## src/rtl/fp_pkg.sv

```systemverilog
// fp_pkg: shared types and helpers for the pipelined floating-point multiplier.
//   fp_class_e   - operand classification (ZERO, NORM, INF, NAN)
//   fp_width()   - total word width 1+EXP_W+MAN_W
//   fp_bias()    - exponent bias 2^(EXP_W-1)-1
//   fp_inf_bits()/fp_qnan_bits() - positive infinity and canonical NaN,
//                  right-aligned in 64 bits (callers slice to their width).
package fp_pkg;

  typedef enum logic [1:0] {
    ZERO = 2'd0,
    NORM = 2'd1,
    INF  = 2'd2,
    NAN  = 2'd3
  } fp_class_e;

  function automatic int fp_width(input int exp_w, input int man_w);
    return 1 + exp_w + man_w;
  endfunction

  function automatic int fp_bias(input int exp_w);
    return (1 << (exp_w - 1)) - 1;
  endfunction

  // {0, all-ones exponent, zero mantissa}
  function automatic logic [63:0] fp_inf_bits(input int exp_w, input int man_w);
    logic [63:0] ones;
    ones = (64'd1 << exp_w) - 64'd1;
    return ones << man_w;
  endfunction

  // {0, all-ones exponent, 1 followed by zeros}
  function automatic logic [63:0] fp_qnan_bits(input int exp_w, input int man_w);
    return fp_inf_bits(exp_w, man_w) | (64'd1 << (man_w - 1));
  endfunction

endpackage

```

## src/rtl/fp_round_norm.sv

```systemverilog
// fp_round_norm: combinational normalise/round and rounding-carry fixup.
//   Normalise+round half (stage 2):
//     prod      - (1.ma)x(1.mb), 2*MAN_W+2 bits
//     exp_in    - signed biased exponent sum
//     rnd_carry - rounding carried out of the mantissa
//     rnd_frac  - rounded stored mantissa (wraps to 0 on carry)
//     rnd_exp   - exponent after normalisation
//   Carry fixup half (stage 3):
//     fix_*     - registered stage-2 values
//     out_frac  - final stored mantissa
//     out_exp   - final signed exponent (before range checks)
module fp_round_norm
  import fp_pkg::*;
#(
  parameter int EXP_W = 8,
  parameter int MAN_W = 23
) (
  input  logic [2*MAN_W+1:0]     prod,
  input  logic signed [EXP_W+1:0] exp_in,
  output logic                    rnd_carry,
  output logic [MAN_W-1:0]        rnd_frac,
  output logic signed [EXP_W+1:0] rnd_exp,
  input  logic                    fix_carry,
  input  logic [MAN_W-1:0]        fix_frac,
  input  logic signed [EXP_W+1:0] fix_exp,
  output logic [MAN_W-1:0]        out_frac,
  output logic signed [EXP_W+1:0] out_exp
);

  localparam int PW = 2 * MAN_W + 2;
  localparam logic signed [EXP_W+1:0] ONE_E  = (EXP_W + 2)'(1);
  localparam logic signed [EXP_W+1:0] ZERO_E = '0;

  logic [MAN_W:0] man;   // kept mantissa including hidden bit
  logic           guard;
  logic           sticky;
  logic           round_up;

  // NOTE: every output of a combinational block gets a default first so no
  // path leaves it unassigned and no latch is inferred.
  always_comb begin
    man     = '0;
    guard   = 1'b0;
    sticky  = 1'b0;
    rnd_exp = exp_in;
    if (prod[PW-1]) begin
      // Product in [2,4): keep the top bits, bump the exponent.
      man     = prod[PW-1 -: MAN_W+1];
      guard   = prod[PW-2-MAN_W];
      sticky  = |prod[PW-3-MAN_W:0];
      rnd_exp = exp_in + ONE_E;
    end else begin
      // Product in [1,2): the leading one sits one bit lower.
      man    = prod[PW-2 -: MAN_W+1];
      guard  = prod[PW-3-MAN_W];
      sticky = |prod[PW-4-MAN_W:0];
    end
    // Nearest-even: round up above half, or at exactly half when odd.
    round_up  = guard & (sticky | man[0]);
    // Carry out only when the whole 1.fff...f is all ones.
    rnd_carry = round_up & (&man);
    rnd_frac  = man[MAN_W-1:0] + {{(MAN_W-1){1'b0}}, round_up};
  end

  // A rounding carry turns 1.111..1 into 10.000..0: renormalise.
  assign out_frac = fix_carry ? '0 : fix_frac;
  assign out_exp  = fix_exp + (fix_carry ? ONE_E : ZERO_E);

endmodule

```

## src/rtl/fp_mult_pipe.sv

```systemverilog
// fp_mult_pipe: 3-stage pipelined floating-point multiplier with
// valid/ready flow control, round-to-nearest-even and special values.
//   clk, rst             - clock, asynchronous active-high reset
//   in_valid/in_ready    - operand handshake (op_a, op_b)
//   out_valid/out_ready  - result handshake (result + flags)
//   flag_ovf             - result overflowed to infinity
//   flag_unf             - nonzero result flushed to zero
//   flag_nan             - invalid operation (NaN operand or inf x 0)
// Stage 1: sign, exponent sum, mantissa product, operand classes.
// Stage 2: normalise and round.  Stage 3: carry fixup, range, specials.
module fp_mult_pipe
  import fp_pkg::*;
#(
  parameter int  EXP_W = 8,
  parameter int  MAN_W = 23,
  localparam int W     = fp_width(EXP_W, MAN_W)
) (
  input  logic         clk,
  input  logic         rst,
  input  logic         in_valid,
  output logic         in_ready,
  input  logic [W-1:0] op_a,
  input  logic [W-1:0] op_b,
  output logic         out_valid,
  input  logic         out_ready,
  output logic [W-1:0] result,
  output logic         flag_ovf,
  output logic         flag_unf,
  output logic         flag_nan
);

  localparam int PW   = 2 * MAN_W + 2;
  localparam int BIAS = fp_bias(EXP_W);
  localparam logic signed [EXP_W+1:0] BIAS_S  = (EXP_W + 2)'(BIAS);
  localparam logic signed [EXP_W+1:0] EXP_MAX = (EXP_W + 2)'((1 << EXP_W) - 1);
  localparam logic signed [EXP_W+1:0] ZERO_E  = '0;
  localparam logic [63:0]  INF64    = fp_inf_bits(EXP_W, MAN_W);
  localparam logic [63:0]  QNAN64   = fp_qnan_bits(EXP_W, MAN_W);
  localparam logic [W-1:0] INF_BITS = INF64[W-1:0];
  localparam logic [W-1:0] QNAN     = QNAN64[W-1:0];

  function automatic fp_class_e classify(input logic [W-1:0] v);
    logic [EXP_W-1:0] e;
    logic [MAN_W-1:0] m;
    e = v[W-2 -: EXP_W];
    m = v[MAN_W-1:0];
    // Denormals (exp==0) are treated as zero.
    if (e == '0)      return ZERO;
    else if (e == '1) return (m == '0) ? INF : NAN;
    else              return NORM;
  endfunction

  // ---------------- handshake ----------------
  logic v1, v2;
  logic en1, en2, en3;

  // A stage loads when the next one is empty or moving; no skid buffer,
  // so in_ready depends combinationally on out_ready.
  assign en3      = !out_valid || out_ready;
  assign en2      = !v2 || en3;
  assign en1      = !v1 || en2;
  assign in_ready = en1;

  always_ff @(posedge clk or posedge rst) begin
    if (rst) begin
      v1        <= 1'b0;
      v2        <= 1'b0;
      out_valid <= 1'b0;
    end else begin
      // NOTE: sequential state uses non-blocking assignments so every stage
      // samples the previous stage's value from before this edge.
      if (en1) v1        <= in_valid;
      if (en2) v2        <= v1;
      if (en3) out_valid <= v2;
    end
  end

  // ---------------- stage 1 ----------------
  logic                    s1_sign_d;
  logic signed [EXP_W+1:0] s1_exp_d;
  logic [PW-1:0]           s1_prod_d;

  always_comb begin
    s1_sign_d = op_a[W-1] ^ op_b[W-1];
    s1_exp_d  = $signed({2'b00, op_a[W-2 -: EXP_W]})
              + $signed({2'b00, op_b[W-2 -: EXP_W]}) - BIAS_S;
    s1_prod_d = {{(MAN_W+1){1'b0}}, 1'b1, op_a[MAN_W-1:0]}
              * {{(MAN_W+1){1'b0}}, 1'b1, op_b[MAN_W-1:0]};
  end

  logic                    s1_sign;
  logic signed [EXP_W+1:0] s1_exp;
  logic [PW-1:0]           s1_prod;
  fp_class_e               s1_cls_a, s1_cls_b;

  // NOTE: datapath registers carry no reset; their contents are only ever
  // consumed under a valid bit, which is reset.
  always_ff @(posedge clk) begin
    if (en1 && in_valid) begin
      s1_sign  <= s1_sign_d;
      s1_exp   <= s1_exp_d;
      s1_prod  <= s1_prod_d;
      s1_cls_a <= classify(op_a);
      s1_cls_b <= classify(op_b);
    end
  end

  // ---------------- stage 2 ----------------
  logic                    rnd_carry;
  logic [MAN_W-1:0]        rnd_frac;
  logic signed [EXP_W+1:0] rnd_exp;

  logic                    s2_sign;
  logic                    s2_carry;
  logic [MAN_W-1:0]        s2_frac;
  logic signed [EXP_W+1:0] s2_exp;
  fp_class_e               s2_cls_a, s2_cls_b;

  logic [MAN_W-1:0]        fin_frac;
  logic signed [EXP_W+1:0] fin_exp;

  fp_round_norm #(
    .EXP_W(EXP_W),
    .MAN_W(MAN_W)
  ) u_round_norm (
    .prod     (s1_prod),
    .exp_in   (s1_exp),
    .rnd_carry(rnd_carry),
    .rnd_frac (rnd_frac),
    .rnd_exp  (rnd_exp),
    .fix_carry(s2_carry),
    .fix_frac (s2_frac),
    .fix_exp  (s2_exp),
    .out_frac (fin_frac),
    .out_exp  (fin_exp)
  );

  always_ff @(posedge clk) begin
    if (en2 && v1) begin
      s2_sign  <= s1_sign;
      s2_carry <= rnd_carry;
      s2_frac  <= rnd_frac;
      s2_exp   <= rnd_exp;
      s2_cls_a <= s1_cls_a;
      s2_cls_b <= s1_cls_b;
    end
  end

  // ---------------- stage 3 ----------------
  logic [W-1:0] s3_result;
  logic         s3_ovf, s3_unf, s3_nan;
  logic         any_nan, any_inf, any_zero;

  always_comb begin
    s3_result = '0;
    s3_ovf    = 1'b0;
    s3_unf    = 1'b0;
    s3_nan    = 1'b0;
    any_nan   = (s2_cls_a == NAN) || (s2_cls_b == NAN);
    any_inf   = (s2_cls_a == INF) || (s2_cls_b == INF);
    any_zero  = (s2_cls_a == ZERO) || (s2_cls_b == ZERO);
    if (any_nan || (any_inf && any_zero)) begin
      s3_result = QNAN;
      s3_nan    = 1'b1;
    end else if (any_inf) begin
      s3_result = {s2_sign, INF_BITS[W-2:0]};
    end else if (any_zero) begin
      s3_result = {s2_sign, {(W-1){1'b0}}};
    end else if (fin_exp >= EXP_MAX) begin
      s3_result = {s2_sign, INF_BITS[W-2:0]};
      s3_ovf    = 1'b1;
    end else if (fin_exp <= ZERO_E) begin
      s3_result = {s2_sign, {(W-1){1'b0}}};
      s3_unf    = 1'b1;
    end else begin
      s3_result = {s2_sign, fin_exp[EXP_W-1:0], fin_frac};
    end
  end

  // Output register only updates on a real load, so result and flags stay
  // put while the consumer stalls.
  always_ff @(posedge clk or posedge rst) begin
    if (rst) begin
      result   <= '0;
      flag_ovf <= 1'b0;
      flag_unf <= 1'b0;
      flag_nan <= 1'b0;
    end else if (en3 && v2) begin
      result   <= s3_result;
      flag_ovf <= s3_ovf;
      flag_unf <= s3_unf;
      flag_nan <= s3_nan;
    end
  end

endmodule

```

## config.mk

```make
export PLATFORM = ihp-sg13g2
export DESIGN_NAME = fp_mult_pipe
export DESIGN_NICKNAME = d
export VERILOG_FILES = /design/src/rtl/fp_pkg.sv /design/src/rtl/fp_round_norm.sv /design/src/rtl/fp_mult_pipe.sv
export SDC_FILE = /design/constraint.sdc
export NUM_CORES = 2
export LEC_CHECK = 0
export ABC_CLOCK_PERIOD_IN_PS = 5150
export BUFFER_PORTS_ARGS = -buffer_cell sg13g2_buf_4
export CAP_MARGIN = 5
export CORE_UTILIZATION = 65
export CTS_BUF_LIST = sg13g2_buf_4
export CTS_CLUSTER_SIZE = 5
export DETAILED_ROUTE_END_ITERATION = 8
export MAX_ROUTING_LAYER = Metal4
export PLACE_DENSITY = 0.82
export SETUP_SLACK_MARGIN = 0.15
export SYNTH_ARGS = -nofsm -noshare
export SYNTH_HDL_FRONTEND = slang
export SYNTH_HIERARCHICAL = 1
export SYNTH_SLANG_ARGS = --single-unit
```

## constraint.sdc

```tcl
create_clock -name clk -period 5.15 [get_ports clk]
set_input_delay 0.515 -clock clk [delete_from_list [all_inputs] [get_ports clk]]
set_output_delay 0.515 -clock clk [all_outputs]
set_load 0.03 [all_outputs]
```

After elaboration in Yosys (flattened, before gate mapping)
Cells that the tools add are included.
{"block": "word_totals", "reg_bits": 140, "inputBits": 68}
{"block": "classes", "add_sub_neg": 5, "multipliers": 1, "order_cmp": 2, "eq_ne": 6, "n_mux": 25, "bitwise_logic": 6, "n_reduce_logical": 25}
{"cell": "$mux 31", "count": 4}
{"cell": "$mul 24x24->48", "count": 1}
{"cell": "$logic_not 23->1", "count": 2}
{"cell": "$mux 32", "count": 1}
{"cell": "$mux 24", "count": 1}
{"cell": "$reduce_and 24->1", "count": 1}
{"cell": "$add 23x1->23", "count": 1}
{"cell": "$mux 23", "count": 1}
{"cell": "$reduce_or 23->1", "count": 1}
{"cell": "$reduce_or 22->1", "count": 1}
{"cell": "$mux 1", "count": 17}
{"cell": "$eq 8x8->1 const B", "count": 2}
{"cell": "$logic_not 8->1", "count": 2}
{"cell": "$add 10x10->10", "count": 1}
{"cell": "$add 10x2->10 const B", "count": 1}
{"cell": "$ge 10x9->1 const B", "count": 1}
{"cell": "$le 10x1->1 const B", "count": 1}
{"cell": "$mux 10", "count": 1}
{"cell": "$sub 9x7->10 const B", "count": 1}
{"cell": "$add 8x8->9", "count": 1}
{"cell": "$eq 2x2->1 const B", "count": 4}
{"cell": "$logic_or 1x1->1", "count": 7}
{"cell": "$logic_and 1x1->1", "count": 4}
{"cell": "$logic_not 2->1", "count": 2}
{"cell": "other kinds (6)", "count": 11}

Depth between registers and ports, before layout
{"block": "logic_depth", "depth_word": 8, "depth_mapped": 40}

Hierarchy
The synthesis kept the hierarchy.
{"module": "fp_mult_pipe", "n_inst": 1, "cells_each": 5673, "area_each_um2": 63190.1}
{"module": "fp_round_norm", "n_inst": 1, "cells_each": 241, "area_each_um2": 2652.5}

Worst setup path before layout
No wires, ideal clock.
{"block": "synth_path", "path_kind": "input -> register", "startpoint": "in op_a[2]", "endpoint": "reg s1_prod[45]", "setup_ps": 128, "t_arrival_ps": 4687, "t_required_ps": 5022, "setup_slack_ps": 334, "cell_stages": 37, "cell_sequence": "buf_8 > buf_8 > buf_8 > buf_8 > and2_1 > buf_1 > a22oi_1 > o21ai_1 > nor4_1 > xnor2_1 > a21o_1 > o21ai_1 > buf_2 > o21ai_1 > a221oi_1 > nor4_2 > xor2_1 > xnor2_1 > a21o_1 > o21ai_1 > buf_1 > xnor2_1 > nor4_1 > a221oi_1 > or2_1 > o21ai_1 > nand3b_1 > buf_8 > o21ai_1 > nand3_1 > buf_2 > a22oi_1 > o21ai_1 > a221oi_1 > o21ai_1 > xor2_1 > o21ai_1"}
{"block": "synth_via", "elab_chain_cells": 1}
{"item": "start: declaration", "line": "fp_mult_pipe.sv:22", "source": "input logic [W-1:0] op_a,"}
{"item": "$mul 24x24->48", "line": "fp_mult_pipe.sv:88", "source": "* {{(MAN_W+1){1'b0}}, 1'b1, op_b[MAN_W-1:0]};"}
{"item": "end signal: assignment", "line": "fp_mult_pipe.sv:102", "source": "s1_prod <= s1_prod_d;"}
{"item": "end: declaration", "line": "fp_mult_pipe.sv:93", "source": "logic [PW-1:0] s1_prod;"}
No other way between the ends.
A chain may end at the register's enable or synchronous reset.

Worst setup path in the final report
{"block": "layout_path", "startpoint": "in op_a[10]", "endpoint": "reg s1_prod[45]"}
The elaborated chain is that of the path after synthesis.

==> run_results.csv <==
group,metric,value,unit
run_status,status,"finished, violations left",
run_status,failed_checks,"fanout limit",
grt,antenna_found_initial,0,
logic_synthesis,ys_seq_area_frac,0.104,
final_layout,final_cell_area,73700,sq um
final_layout,antenna_cells,0,
grt,grt_pass1_wl,237000,um
logic_synthesis,synth_warnings,4,
clocking,cts_tree,"built",
clocking,clock_path_buffers,3,
drt,vias,42530,
setup_path,critPathKind,"input pin to flip-flop",
setup_path,rrSetupSlack,2.63,ns
clocking,cts_sinks,140,
die,core,99700,sq um
final_layout,final_common_cell,"buf_1",
setup_path,reg2reg_from,"s2_carry$_DFFE_PP_",
die,rows,83,
setup_path,critical_path_required,5.40,ns
sta,period_minus_slack,4.99,ns
placed_design,numPlacedInstances,6703,
die,die-height,353,um
final_layout,fin_cells,6887,
setup_path,startpoint,"op_a[10]",
setup_path,crit_path_end_kind,"flip-flop",
clocking,cts_buffers,49,
die,initial_utilization,0.661,
setup_path,worst_ep_arrival_time,5.24,ns
placed_design,portBuffers,104,
sta,finalSetupViolations,0,
grt,metal2_usage,0.356,
logic_synthesis,netlist_area,65900,sq um
die,die_area,125000,sq um
sta,finalHoldViolations,0,
setup_path,worstPathMaxFanout,8,
sta,rsz0062_at_grt,"yes",
grt,grt_pass1_vias,39206,
grt,grt_max_degree,17,
placed_design,gp_congestion,0.671,
setup_path,startpoint_type,"input pin",
drt,drt_iter0_drc,3075,
logic_synthesis,syn_inst,5914,
grt,grt-ovfl-total,0,
setup_path,cp_slowest_stage_delay,0.23,ns
die,tap_cells,0,
setup_path,path_common_cell,"o21ai_1",
worst_hold_path,hp-class,"flip-flop to flip-flop",
grt,use_metal4,0.00263,
grt,grt.busiest_layer,"Metal2",
logic_synthesis,avgSynthCellArea,11.1,sq um
grt,metal3_usage,0.245,
final_layout,mostFrequentLayoutCells,"1055 x buf_1, 935 x nand2_1, 757 x xnor2_1",
sta,maxSlewHeadroom,0.795,
clocking,clk_latency,0.38,ns
placed_design,dp_hpwl,125000,um
final_layout,syn_to_final_growth,11.9,%
drt,drt_pass1_iterations,5,
sta,clock_skew,0.0136,ns
sta,clock.fmax,200,MHz
final_layout,fin_nets,6945,
drt,avgRoutedWirePerCell,22.0,um
placed_design,place_area,71400,sq um
drt,via_per_inst,6.18,
setup_path,critPathSlowestCell,"nand4_1",
die,io_pins,105,
logic_synthesis,synth_cell_types,38,
drt,drc_errors,0,
setup_path,crit_path_end,"s1_prod[45]$_DFFE_PP_",
final_layout,num-fill-cells,4956,
drt,postRouteAntennaNets,0,
clocking,clk_pin_slew,0.04,ns
setup_path,worstReg2RegEnd,"result[15]$_DFFE_PP0P_",
drt,wl,151000,um
sta,final_max_slew_viol_count,0,
flow_run,max_cap_violations,0,
grt,track_usage,0.205,
clocking,cts-htree-levels,5,
sta,drv_fanout,1,
sta,fin_crit_sh,0.969,
setup_path,worst-r2r-cell-count,12,
sta,worst_slew_pin_slew,0.515,ns
die,fp.dieW,353,um
clocking,root_buffer,"buf_4",
logic_synthesis,ys_ff_latch,140,
final_layout,drive_above_1_share,0.0684,
## cell usage after synthesis (all sizes together)
cell type,number,area [sq um]
a21o,143,1820
a21oi,368,3370
a221oi,88,1280
a22oi,194,2100
and2,173,1570
and3,31,394
and4,16,232
buf,596,6330
dfrbpq,140,6860
inv,178,973
mux2,109,1980
mux4,1,38.1
nand2,949,6920
nand2b,114,1030
nand3,124,1120
nand3b,32,406
nand4,111,1210
nor2,439,3190
nor2b,125,1130
nor3,109,1010
nor4,49,599
o21ai,610,5530
or2,151,1370
or3,33,419
or4,5,72.6
tiehi,1,7.26
xnor2,757,11000
xor2,268,3890
## sequential cells by signal (all words and copies together) (netlist names)
name	cells
flag_nan	1
flag_ovf	1
flag_unf	1
out_valid	1
result	32
s1_cls_a	2
s1_cls_b	2
s1_exp	10
s1_prod	48
s1_sign	1
s2_carry	1
s2_cls_a	2
s2_cls_b	2
s2_exp	10
s2_frac	23
s2_sign	1
v1	1
v2	1
## worst min path at each step
stage / from / end / slack, ns / cells after the start
floorplan: s1_prod[39]$_DFFE_PP_ / s1_prod[39]$_DFFE_PP_ / 0.26 / 2
global placement: s1_prod[8]$_DFFE_PP_ / s1_prod[8]$_DFFE_PP_ / 0.27 / 2
detailed placement: s1_prod[6]$_DFFE_PP_ / s1_prod[6]$_DFFE_PP_ / 0.28 / 2
CTS: s1_prod[6]$_DFFE_PP_ / s1_prod[6]$_DFFE_PP_ / 0.29 / 2
global route: in_valid / v1$_DFFE_PP0P_ / 0.29 / 2
finish: s1_prod[7]$_DFFE_PP_ / s1_prod[7]$_DFFE_PP_ / 0.29 / 2
## cells by family (layout without fill, tap and decap cells)
logic type / count (synthesis) / count (layout) / synth area share
simple gates: 2461 / 2461 / 0.314
compound gates: 1403 / 1403 / 0.214
xor+xnor: 1025 / 1025 / 0.226
buf+inv: 774 / 1646 / 0.111
flops: 140 / 140 / 0.104
mux: 110 / 110 / 0.0306
other cells: 1 / 102 / 0.000110
## stage by stage
step	hold slack (ns)	util	setup TNS (ns)	worst slack, ns
6_report	0.287	0.739	0	0.158
5_1_grt	0.286	0.739	-0.376	-0.189
4_1_cts	0.289	0.724	0	0.150
3_5_place_dp	0.278	0.716	-0.798	-0.241
3_3_place_gp	0.272	0.716	-0.0368	-0.0368
2_1_floorplan	0.260	-	0	0.334
## final cells by class
| class | instances | area [sq um] | area share |
|---|---|---|---|
| multi-input combinational | 4999 | 51900 | 0.705 |
| timing repair buffer | 1407 | 12400 | 0.169 |
| sequential | 140 | 6860 | 0.0931 |
| inverter | 178 | 974 | 0.0132 |
| tie | 102 | 740 | 0.0100 |
| clock buffer | 49 | 711 | 0.00965 |
| clock inverter | 12 | 65.3 | 0.000886 |
## repair_timing
item                       CTS  global route
setup buffers                1           122
setup endpoints to repair    2            11
resized for setup            2           106
hold buffers                 0             0
pin swaps                    1           191
## per-layer routing
metal,up-vias,wire length [um],share of wire
Metal1,21658,-,-
Metal2,18810,72300,0.48
Metal3,2062,68000,0.45
Metal4,0,11100,0.073
Metal5,-,0,0
## critical path: cells and delay by family
kind / cells / cell delay (ns)
compound gates: 14 / 1.90
simple gates: 9 / 1.20
buf+inv: 9 / 0.95
xor+xnor: 5 / 0.66
Power is left out: the tool's default activity adds up to more than one toggle a clock period on the data nets, which glitch-free logic cannot reach.
